**src/rtl/ex_stage_pkg.sv**
```systemverilog
// Shared constants for the execute stage: operation codes, result classes,
// enable/disable levels and the MAC accumulate FSM state encoding.
package ex_stage_pkg;

    localparam int unsigned ALUOPBUS   = 8;
    localparam int unsigned ALUSELBUS  = 3;
    localparam int unsigned REGADDRBUS = 5;

    localparam logic        RSTENABLE   = 1'b1;
    localparam logic        WRITEENABLE = 1'b1;
    localparam logic        WRITEDISABLE = 1'b0;
    localparam logic [31:0] ZEROWORD    = 32'h0;

    // Result classes
    localparam logic [2:0] EXE_RES_NOP        = 3'b000;
    localparam logic [2:0] EXE_RES_LOGIC      = 3'b001;
    localparam logic [2:0] EXE_RES_SHIFT      = 3'b010;
    localparam logic [2:0] EXE_RES_MOVE       = 3'b011;
    localparam logic [2:0] EXE_RES_ARITHMETIC = 3'b100;

    // Operation codes
    localparam logic [7:0] EXE_NOP_OP   = 8'b00000000;
    localparam logic [7:0] EXE_AND_OP   = 8'b00100100;
    localparam logic [7:0] EXE_OR_OP    = 8'b00100101;
    localparam logic [7:0] EXE_XOR_OP   = 8'b00100110;
    localparam logic [7:0] EXE_NOR_OP   = 8'b00100111;
    localparam logic [7:0] EXE_SLL_OP   = 8'b01111100;
    localparam logic [7:0] EXE_SLLV_OP  = 8'b00000100;
    localparam logic [7:0] EXE_SRL_OP   = 8'b00000010;
    localparam logic [7:0] EXE_SRLV_OP  = 8'b00000110;
    localparam logic [7:0] EXE_SRA_OP   = 8'b00000011;
    localparam logic [7:0] EXE_SRAV_OP  = 8'b00000111;
    localparam logic [7:0] EXE_MOVZ_OP  = 8'b00001010;
    localparam logic [7:0] EXE_MOVN_OP  = 8'b00001011;
    localparam logic [7:0] EXE_MFHI_OP  = 8'b00010000;
    localparam logic [7:0] EXE_MTHI_OP  = 8'b00010001;
    localparam logic [7:0] EXE_MFLO_OP  = 8'b00010010;
    localparam logic [7:0] EXE_MTLO_OP  = 8'b00010011;
    localparam logic [7:0] EXE_SLT_OP   = 8'b00101010;
    localparam logic [7:0] EXE_SLTU_OP  = 8'b00101011;
    localparam logic [7:0] EXE_ADD_OP   = 8'b00100000;
    localparam logic [7:0] EXE_ADDU_OP  = 8'b00100001;
    localparam logic [7:0] EXE_SUB_OP   = 8'b00100010;
    localparam logic [7:0] EXE_SUBU_OP  = 8'b00100011;
    localparam logic [7:0] EXE_ADDI_OP  = 8'b01010101;
    localparam logic [7:0] EXE_ADDIU_OP = 8'b01010110;
    localparam logic [7:0] EXE_CLZ_OP   = 8'b10110000;
    localparam logic [7:0] EXE_CLO_OP   = 8'b10110001;
    localparam logic [7:0] EXE_MULT_OP  = 8'b00011000;
    localparam logic [7:0] EXE_MULTU_OP = 8'b00011001;
    localparam logic [7:0] EXE_MUL_OP   = 8'b10101001;
    localparam logic [7:0] EXE_MADD_OP  = 8'b10100110;
    localparam logic [7:0] EXE_MADDU_OP = 8'b10101000;
    localparam logic [7:0] EXE_MSUB_OP  = 8'b10101010;
    localparam logic [7:0] EXE_MSUBU_OP = 8'b10101011;

    // MAC accumulate FSM
    typedef enum logic {
        EX_MAC_IDLE = 1'b0,
        EX_MAC_ACC  = 1'b1
    } ex_mac_state_t;

endpackage

```
**src/rtl/ex_mult.sv**
```systemverilog
// Combinational DATA_W x DATA_W multiplier with signed/unsigned select,
// shared by MUL, MULT/MULTU and the MAC operations.
module ex_mult #(
    parameter int unsigned DATA_W = 32
) (
    input  logic [DATA_W-1:0]   a,
    input  logic [DATA_W-1:0]   b,
    input  logic                is_signed,
    output logic [2*DATA_W-1:0] p
);

    logic [2*DATA_W-1:0] a_ext;
    logic [2*DATA_W-1:0] b_ext;

    // Sign- or zero-extend to full width; the truncated product is then exact
    always_comb begin
        a_ext = is_signed ? {{DATA_W{a[DATA_W-1]}}, a} : {{DATA_W{1'b0}}, a};
        b_ext = is_signed ? {{DATA_W{b[DATA_W-1]}}, b} : {{DATA_W{1'b0}}, b};
        p     = a_ext * b_ext;
    end

endmodule

```
**src/rtl/ex_stage.sv**
```systemverilog
// Execute stage: ALU result mux, HI/LO forwarding and write requests, and the
// two-cycle multiply-accumulate sequence with a first-cycle stall request.
module ex_stage
    import ex_stage_pkg::*;
#(
    parameter int unsigned DATA_W = 32
) (
    input  logic                  clk,
    input  logic                  rst,
    input  logic [ALUOPBUS-1:0]   aluop_i,
    input  logic [ALUSELBUS-1:0]  alusel_i,
    input  logic [DATA_W-1:0]     reg1_i,
    input  logic [DATA_W-1:0]     reg2_i,
    input  logic [REGADDRBUS-1:0] wd_i,
    input  logic                  wreg_i,
    input  logic [DATA_W-1:0]     hi_i,
    input  logic [DATA_W-1:0]     lo_i,
    input  logic                  mem_whilo_i,
    input  logic [DATA_W-1:0]     mem_hi_i,
    input  logic [DATA_W-1:0]     mem_lo_i,
    input  logic                  wb_whilo_i,
    input  logic [DATA_W-1:0]     wb_hi_i,
    input  logic [DATA_W-1:0]     wb_lo_i,
    output logic [REGADDRBUS-1:0] wd_o,
    output logic                  wreg_o,
    output logic [DATA_W-1:0]     wdata_o,
    output logic                  whilo_o,
    output logic [DATA_W-1:0]     hi_o,
    output logic [DATA_W-1:0]     lo_o,
    output logic                  stallreq
);

    localparam int unsigned SHW = $clog2(DATA_W);

    ex_mac_state_t       state;
    logic [2*DATA_W-1:0] acc;

    logic [DATA_W-1:0]   fwd_hi, fwd_lo;
    logic [DATA_W-1:0]   sum;
    logic                is_sub, ov_sum, is_mac, mul_signed;
    logic [2*DATA_W-1:0] prod;
    logic [2*DATA_W-1:0] mac_sum;
    logic [DATA_W-1:0]   logic_res, shift_res, move_res, arith_res;
    logic [DATA_W-1:0]   lead_cnt;
    logic                lead_done;

    ex_mult #(.DATA_W(DATA_W)) u_mult (
        .a         (reg1_i),
        .b         (reg2_i),
        .is_signed (mul_signed),
        .p         (prod)
    );

    // Latest HI/LO value: MEM-stage write wins over WB-stage write
    always_comb begin
        if (mem_whilo_i) begin
            fwd_hi = mem_hi_i;
            fwd_lo = mem_lo_i;
        end else if (wb_whilo_i) begin
            fwd_hi = wb_hi_i;
            fwd_lo = wb_lo_i;
        end else begin
            fwd_hi = hi_i;
            fwd_lo = lo_i;
        end
    end

    // Operation decode helpers, adder/subtractor and overflow detection
    always_comb begin
        is_mac     = (aluop_i == EXE_MADD_OP) || (aluop_i == EXE_MADDU_OP) ||
                     (aluop_i == EXE_MSUB_OP) || (aluop_i == EXE_MSUBU_OP);
        mul_signed = (aluop_i == EXE_MULT_OP) || (aluop_i == EXE_MUL_OP) ||
                     (aluop_i == EXE_MADD_OP) || (aluop_i == EXE_MSUB_OP);
        is_sub     = (aluop_i == EXE_SUB_OP) || (aluop_i == EXE_SUBU_OP);
        sum        = is_sub ? (reg1_i - reg2_i) : (reg1_i + reg2_i);
        // Sign-based overflow checked directly on operand signs so that
        // subtracting the most negative value is classified correctly
        if (is_sub)
            ov_sum = (reg1_i[DATA_W-1] != reg2_i[DATA_W-1]) &&
                     (sum[DATA_W-1] != reg1_i[DATA_W-1]);
        else
            ov_sum = (reg1_i[DATA_W-1] == reg2_i[DATA_W-1]) &&
                     (sum[DATA_W-1] != reg1_i[DATA_W-1]);
        mac_sum    = {fwd_hi, fwd_lo} + acc;
    end

    // Leading zero/one count of reg1 (CLO counts leading ones)
    always_comb begin
        lead_cnt  = '0;
        lead_done = 1'b0;
        for (int unsigned i = 0; i < DATA_W; i++) begin
            if (!lead_done && (reg1_i[DATA_W-1-i] == (aluop_i == EXE_CLO_OP)))
                lead_cnt = lead_cnt + 1'b1;
            else
                lead_done = 1'b1;
        end
    end

    // Per-class results
    always_comb begin
        logic_res = '0;
        case (aluop_i)
            EXE_OR_OP:  logic_res = reg1_i | reg2_i;
            EXE_AND_OP: logic_res = reg1_i & reg2_i;
            EXE_XOR_OP: logic_res = reg1_i ^ reg2_i;
            EXE_NOR_OP: logic_res = ~(reg1_i | reg2_i);
            default:    logic_res = '0;
        endcase

        shift_res = '0;
        case (aluop_i)
            EXE_SLL_OP, EXE_SLLV_OP: shift_res = reg2_i << reg1_i[SHW-1:0];
            EXE_SRL_OP, EXE_SRLV_OP: shift_res = reg2_i >> reg1_i[SHW-1:0];
            EXE_SRA_OP, EXE_SRAV_OP: shift_res = $signed(reg2_i) >>> reg1_i[SHW-1:0];
            default:                 shift_res = '0;
        endcase

        move_res = '0;
        case (aluop_i)
            EXE_MFHI_OP:              move_res = fwd_hi;
            EXE_MFLO_OP:              move_res = fwd_lo;
            EXE_MOVN_OP, EXE_MOVZ_OP: move_res = reg1_i;
            default:                  move_res = '0;
        endcase

        arith_res = '0;
        case (aluop_i)
            EXE_ADD_OP, EXE_ADDU_OP, EXE_ADDI_OP, EXE_ADDIU_OP,
            EXE_SUB_OP, EXE_SUBU_OP:
                arith_res = sum;
            EXE_SLT_OP:
                arith_res = {{(DATA_W-1){1'b0}}, ($signed(reg1_i) < $signed(reg2_i))};
            EXE_SLTU_OP:
                arith_res = {{(DATA_W-1){1'b0}}, (reg1_i < reg2_i)};
            EXE_CLZ_OP, EXE_CLO_OP:
                arith_res = lead_cnt;
            EXE_MUL_OP:
                arith_res = prod[DATA_W-1:0];
            default:
                arith_res = '0;
        endcase
    end

    // Output mux, HI/LO write requests and MAC stall; all zero under reset
    always_comb begin
        wd_o     = '0;
        wreg_o   = 1'b0;
        wdata_o  = '0;
        whilo_o  = 1'b0;
        hi_o     = '0;
        lo_o     = '0;
        stallreq = 1'b0;
        if (rst != RSTENABLE) begin
            wd_o   = wd_i;
            wreg_o = wreg_i;
            if (((aluop_i == EXE_ADD_OP) || (aluop_i == EXE_ADDI_OP)) && ov_sum)
                wreg_o = WRITEDISABLE;

            case (alusel_i)
                EXE_RES_LOGIC:      wdata_o = logic_res;
                EXE_RES_SHIFT:      wdata_o = shift_res;
                EXE_RES_MOVE:       wdata_o = move_res;
                EXE_RES_ARITHMETIC: wdata_o = arith_res;
                default:            wdata_o = '0;
            endcase

            if (is_mac) begin
                if (state == EX_MAC_IDLE) begin
                    stallreq = 1'b1;
                end else begin
                    whilo_o       = WRITEENABLE;
                    {hi_o, lo_o}  = mac_sum;
                end
            end else begin
                case (aluop_i)
                    EXE_MTHI_OP: begin
                        whilo_o = WRITEENABLE;
                        hi_o    = reg1_i;
                        lo_o    = fwd_lo;
                    end
                    EXE_MTLO_OP: begin
                        whilo_o = WRITEENABLE;
                        hi_o    = fwd_hi;
                        lo_o    = reg1_i;
                    end
                    EXE_MULT_OP, EXE_MULTU_OP: begin
                        whilo_o      = WRITEENABLE;
                        {hi_o, lo_o} = prod;
                    end
                    default: begin
                        whilo_o = 1'b0;
                    end
                endcase
            end
        end
    end

    // MAC sequencer: capture (possibly negated) product, then release stall
    always_ff @(posedge clk or posedge rst) begin
        if (rst) begin
            state <= EX_MAC_IDLE;
            acc   <= '0;
        end else begin
            case (state)
                EX_MAC_IDLE: begin
                    if (is_mac) begin
                        if ((aluop_i == EXE_MSUB_OP) || (aluop_i == EXE_MSUBU_OP))
                            acc <= ~prod + 1'b1;
                        else
                            acc <= prod;
                        state <= EX_MAC_ACC;
                    end
                end
                EX_MAC_ACC: begin
                    state <= EX_MAC_IDLE;
                end
                default: begin
                    state <= EX_MAC_IDLE;
                end
            endcase
        end
    end

endmodule

```
**config.mk**
```make
export PLATFORM = ihp-sg13g2
export DESIGN_NAME = ex_stage
export DESIGN_NICKNAME = d
export VERILOG_FILES = /design/src/rtl/ex_stage_pkg.sv /design/src/rtl/ex_mult.sv /design/src/rtl/ex_stage.sv
export SDC_FILE = /design/constraint.sdc
export NUM_CORES = 2
export LEC_CHECK = 0
export BUFFER_PORTS_ARGS = -buffer_cell sg13g2_buf_2
export CAP_MARGIN = 25
export CORE_MARGIN = 17
export CORE_UTILIZATION = 60
export DETAILED_ROUTE_END_ITERATION = 6
export PLACE_DENSITY = 0.76
export REMOVE_ABC_BUFFERS = 1
export SYNTH_ARGS = -nofsm -noshare
export SYNTH_HDL_FRONTEND = slang
export SYNTH_HIERARCHICAL = 1
export SYNTH_SLANG_ARGS = --single-unit
```
**constraint.sdc**
```tcl
create_clock -name clk -period 14.05 [get_ports clk]
set_input_delay 2.1075 -clock clk [delete_from_list [all_inputs] [get_ports clk]]
set_output_delay 2.1075 -clock clk [all_outputs]
set_load 0.03 [all_outputs]
```
Word level (Yosys, flattened, before mapping):

Cells that the tools add are included.

* register bits after elaboration: 65
* bits in latches: 0
* memory bits (writable): 0
* memory bits (read-only): 0
* bits of input ports: 277
* output and inout port bits: 104
* word-level logic and storage cells: 301
* memories: 0

* $add $sub $neg: 35
* multipliers: 1
* divide/modulo/power cells: 0
* magnitude comparators: 2
* eq/ne operators: 72
* shift operators: 3
* muxes and demuxes: 98
* bitwise gates (word level): 6
* reductions and logical operators: 82

Operators with widths (number)
* two-way mux 32 bit: 43
* adder 32 x 1 -> 32 bit (second input constant): 31
* case mux 32 bit (3 select lines): 4
* case mux 32 bit (4 select lines): 2
* two-way mux 64 bit: 3
* case mux 32 bit (5 select lines): 1
* equality test 8 x 6 -> 1 bit (second input constant): 10
* adder 64 x 1 -> 64 bit (second input constant): 1
* adder 64 bit: 1
* < comparator 32 bit: 2
* multiplier 64 x 64 -> 64 bit: 1
* inverter 64 bit: 1
* equality test 8 bit (second input constant): 7
* equality test 8 x 5 -> 1 bit (second input constant): 6
* two-way mux 1 bit: 43
* logical AND 1 bit: 34
* equality test 1 bit: 33
* adder 32 bit: 1
* AND 32 bit: 1
* inverter 32 bit: 1
* bitwise OR 32 bit: 1
* << shifter 32 x 5 -> 32 bit: 1
* >> shifter 32 x 5 -> 32 bit: 1
* >>> shifter 32 x 5 -> 32 bit: 1
* other kinds (19): 69

Depth between registers and ports, before layout:

* depth in word-level cells: 97
* mapped depth: 70
* mapped depth without buffers: 52

Modules after synthesis:

Netlist, hierarchy kept.

Modules (own cells, without submodules)
* ex_mult: times used 1, cells an instance 12256, area each 127736.2 µm², sequential area each 0.0 µm²
* ex_stage: times used 1, cells an instance 3783, area each 39579.1 µm², sequential area each 3184.3 µm²

Least setup slack after synthesis:

OpenSTA, ideal clock, no wires.

* path kind: input port to output port
* from: input port aluop_i[1]
* to: output port hi_o[31]
* data arrival time: 9013 ps
* data required time: 11943 ps
* setup slack: 2930 ps
* stages on the path: 68
* buffers on the path: 17
* cell sequence: buf_1 -> inv_1 -> buf_1 -> buf_1 -> buf_1 -> buf_1 -> a21oi_1 -> nand3_1 -> nand2b_1 -> a21o_1 -> buf_1 -> buf_4 -> inv_1 -> or3_1 -> a21oi_1 -> or3_1 -> buf_1 -> nand2_1 -> (+32 left out) -> a21oi_2 -> o21ai_1 -> a22oi_1 -> o21ai_1 -> buf_4 -> a21oi_2 -> o21ai_1 -> a21o_2 -> buf_8 -> a21o_2 -> a22oi_1 -> nor2_2 -> o21ai_1 -> a21oi_2 -> xnor2_1 -> a22oi_1 -> nand4_1 -> a21o_1

* cells in the longest elaborated chain, start to end: 9
* elaborated cells on any way between the ends: 22
* classes of those cells: 1 x mul; 9 x eq/ne; 5 x mux; 7 x reduce/logical

Ends and longest elaborated chain
* from (decl): line ex_stage.sv:10 `input logic [ALUOPBUS-1:0] aluop_i,`
* equality test 8 x 5 -> 1 bit or equality test 8 bit (tied branches): line ex_stage.sv:72 `mul_signed = (aluop_i == EXE_MULT_OP) || (aluop_i == EXE_MUL_OP) ||`
* logical OR 1 bit (2 in a row): line ex_stage.sv:72
* logical OR 1 bit *: line ex_stage.sv:73 `(aluop_i == EXE_MADD_OP) || (aluop_i == EXE_MSUB_OP);`
* named net mul_signed: line ex_stage.sv:40 `logic is_sub, ov_sum, is_mac, mul_signed;`
* two-way mux 64 bit (on tied branches): line ex_mult.sv:17, ex_mult.sv:18
* multiplier 64 x 64 -> 64 bit *: line ex_mult.sv:19 `p = a_ext * b_ext;`
* named net prod[63]: line ex_stage.sv:41 `logic [2*DATA_W-1:0] prod;`
* case mux 32 bit (3 select lines) *: line ex_stage.sv:175 `case (aluop_i)`
* two-way mux 32 bit *: line ex_stage.sv:167 `if (is_mac) begin`
* two-way mux 32 bit *: line ex_stage.sv:153 `if (rst != RSTENABLE) begin`
* to (decl): line ex_stage.sv:28 `output logic [DATA_W-1:0] hi_o,`

Mark *: on every way through the listed nets, which the timed path passes. The rest lies on a longest branch.

Worst setup path after layout:

* from: input port aluop_i[5]
* to: output port hi_o[30]

The elaborated chain is that of the path after synthesis.

==> qor.yml <==
rsz0062_at_grt: "no"
grt_max_degree: 17
violations: "max-fanout violations"
drv_cap: 0
io_buffers: 380
synthCells: 16000
metal2_length_um: 184000
cts_tree: "built"
synth.distinct_cells: 45
area_growth_pct: -4.67
relSlewSlack_pct: 68.9
drive_above_1_share_pct: 3.13
die_width_um: 562
wl_metal4_um: 53600
setup_viol_count_final: 0
period_minus_slack_ns: 13.05
critical_path_class: "in -> out"
crit_path_end_kind: "output port"
post-route-drc-count: 0
vias: 107000
grt_pass1_vias: 95900
critPathMaxStageDelay_ns: 0.51
final.setup.tns_ns: 0
worst_slack_ns: 1.00
initial_utilization_pct: 60.4
ys.warnings.count: 4
crit_path_start_kind: "input pin"
io_pins: 381
cp-startpoint: "aluop_i[5]"
rrSetupSlack_ns: 12.20
drv_fanout: 1
slew_violations: 0
fin_skew_ns: 0.00817
ys_top_cells_by_area: "xnor2_1, nand2_1, o21ai_1, a21oi_1, xor2_1"
yosysTopAreaCell: "xnor2_1"
critPathArrivalTime_ns: 10.94
worst_path_max_delay_cell: "nor4_1"
cp_top_family: "simple AND/OR/NAND/NOR gates"
path_buf_inv: 6
grt_antenna_before_repair: 3
cts_resized: 0
grt_pass1_wl_um: 664000
cp_data_required_time_ns: 11.94
root_buffer: "buf_16"
grt.overflow.total: 0
crit_fanout: 8
dp_hpwl_um: 391000
syn_avg_cell_area_sq_um: 10.4
synthTopCellsByCount: "nand2_1, xnor2_1, o21ai_1"
synth-main-ff-cell: "dfrbpq_1"
status: "complete, but fails checks"
finalCritPeriodShare_pct: 92.9
worstSkewPairLatency_ns: 0.21
layout.nets: 15800
yosysSeqAreaShare_pct: 1.90
crit_end: "hi_o[30]"
hold_buffers: 0
r2r-end: "acc[58]$_DFFE_PP0P_"
die_area_sq_um: 316000
die_y_um: 562
netlist_area_sq_um: 167000
routed_via_density: 6.87
crit_path_frequent_cell: "o21ai_1"
grt_usage_pct: 17.4
synth-seq-cells: 65
pre_cts_ws_ns: 1.30
place_congestion: 0.653
core-area_sq_um: 277000
rows: 139
drt_wl_total_um: 449000
numCtsBuffers: 17
tightestPinTransition_ns: 0.779
timing.fmax_ghz: 0.0766
clockBufferDepth: 2
synth_most_common_cell: "nand2_1"
clock_sinks: 65
path_depth: 54
dr.first_iter.drc_count: 9719
wl_metal3_um: 206000
wire_per_inst_um: 28.8
r2r_start: "state$_DFF_PP0_"
drtPass1Iterations: 6
htreeDepth: 4
route.antenna.remaining_nets: 0
tap_cells: 0
worstRegToRegCells: 9
postCtsSetupRepairBufs: 0
clk_pin_slew_ns: 0.02
synth_top_area_share_pct: 19.7
hold_viol: 0
hp-class: "reg -> reg"
-- area by class of cell --
| cell class | count | area, sq um |
|---|---|---|
| diodes | 1 | 5.44 |
| inverters | 454 | 2490 |
| fillers | 17000 | 118000 |
| clock inverters | 15 | 81.6 |
| clock buffers | 17 | 771 |
| multi-input cells | 13500 | 141000 |
| flip-flops and latches | 65 | 3180 |
| repair buffers | 1562 | 12000 |
-- layout by cell type, fill, tap and decap left out, types with 7 or more instances in the layout --
cell	instances
nor4_1	85
buf_2	381
nand2_1	2307
a21o_2	7
inv_1	464
nand4_1	303
a221oi_1	184
nor2_1	1320
and3_1	106
nand3b_1	40
nand2_2	9
buf_16	17
a21o_1	409
nor2_2	7
xor2_1	732
nand2b_1	327
nor3_2	7
dfrbpq_1	65
nand3_1	287
mux2_1	307
a21oi_2	24
nor4_2	15
and2_1	350
or2_1	308
or3_1	117
nor3_1	224
a21oi_1	1216
a22oi_1	566
or4_1	27
buf_1	1181
nor2b_1	223
and4_1	51
xnor2_1	2273
o21ai_1	1618
-- how the worst min path moves through the flow --
stage,start,end,slack (ns),cells past startpoint
final,acc[63]$_DFFE_PP0P_,acc[63]$_DFFE_PP0P_,0.32,2
after global routing,acc[42]$_DFFE_PP0P_,acc[42]$_DFFE_PP0P_,0.34,2
after CTS,acc[63]$_DFFE_PP0P_,acc[63]$_DFFE_PP0P_,0.32,2
after detailed placement,acc[63]$_DFFE_PP0P_,acc[63]$_DFFE_PP0P_,0.31,2
after global placement,acc[63]$_DFFE_PP0P_,acc[63]$_DFFE_PP0P_,0.30,2
after floorplan,acc[35]$_DFFE_PP0P_,acc[35]$_DFFE_PP0P_,0.29,2
-- registers in the layout, indices dropped and copies added (netlist names) --
signal,count
acc,64
state,1
-- metrics by stage --
stage / instances / util, % / area [sq um] / hold WS, ns
after floorplan: 14000 / - / 147000 / 0.290
after global placement: 15500 / 57.2 / 159000 / 0.304
after detailed placement: 15500 / 57.2 / 159000 / 0.311
after CTS: 15600 / 57.6 / 160000 / 0.317
after global routing: 15600 / 57.6 / 160000 / 0.343
final: 15600 / 57.6 / 160000 / 0.316
-- cells by family (layout without fill, tap and decap cells) --
kind of cell	after synthesis	in the layout	synth area share (%)
other	0	1	0
AOI/OAI and AO/OA	4024	4024	24.0
and+or+nand+nor	6127	6127	30.7
muxes	312	312	3.43
DFF	65	65	1.90
xor gates and xnor gates	3005	3005	26.1
buffers and inverters	2506	2048	13.9
-- routing by layer --
layer | vias up | GRT usage (%) | part of all wire (%)
Metal1 | 52000 | - | -
Metal2 | 48700 | 38.2 | 41
Metal3 | 5935 | 29.1 | 46
Metal4 | 356 | 2.77 | 12
Metal5 | - | 0.526 | 1.2
-- tightest hold or removal path: cells and delay by family, from the launching register on --
family / cells / cell delay [ns]
simple gates: 1 / 0.06
flops: 1 / 0.19
compound gates: 1 / 0.03
Power is not shown: default switching activity piles up to over one toggle a cycle in this logic, so the estimate is an artifact.
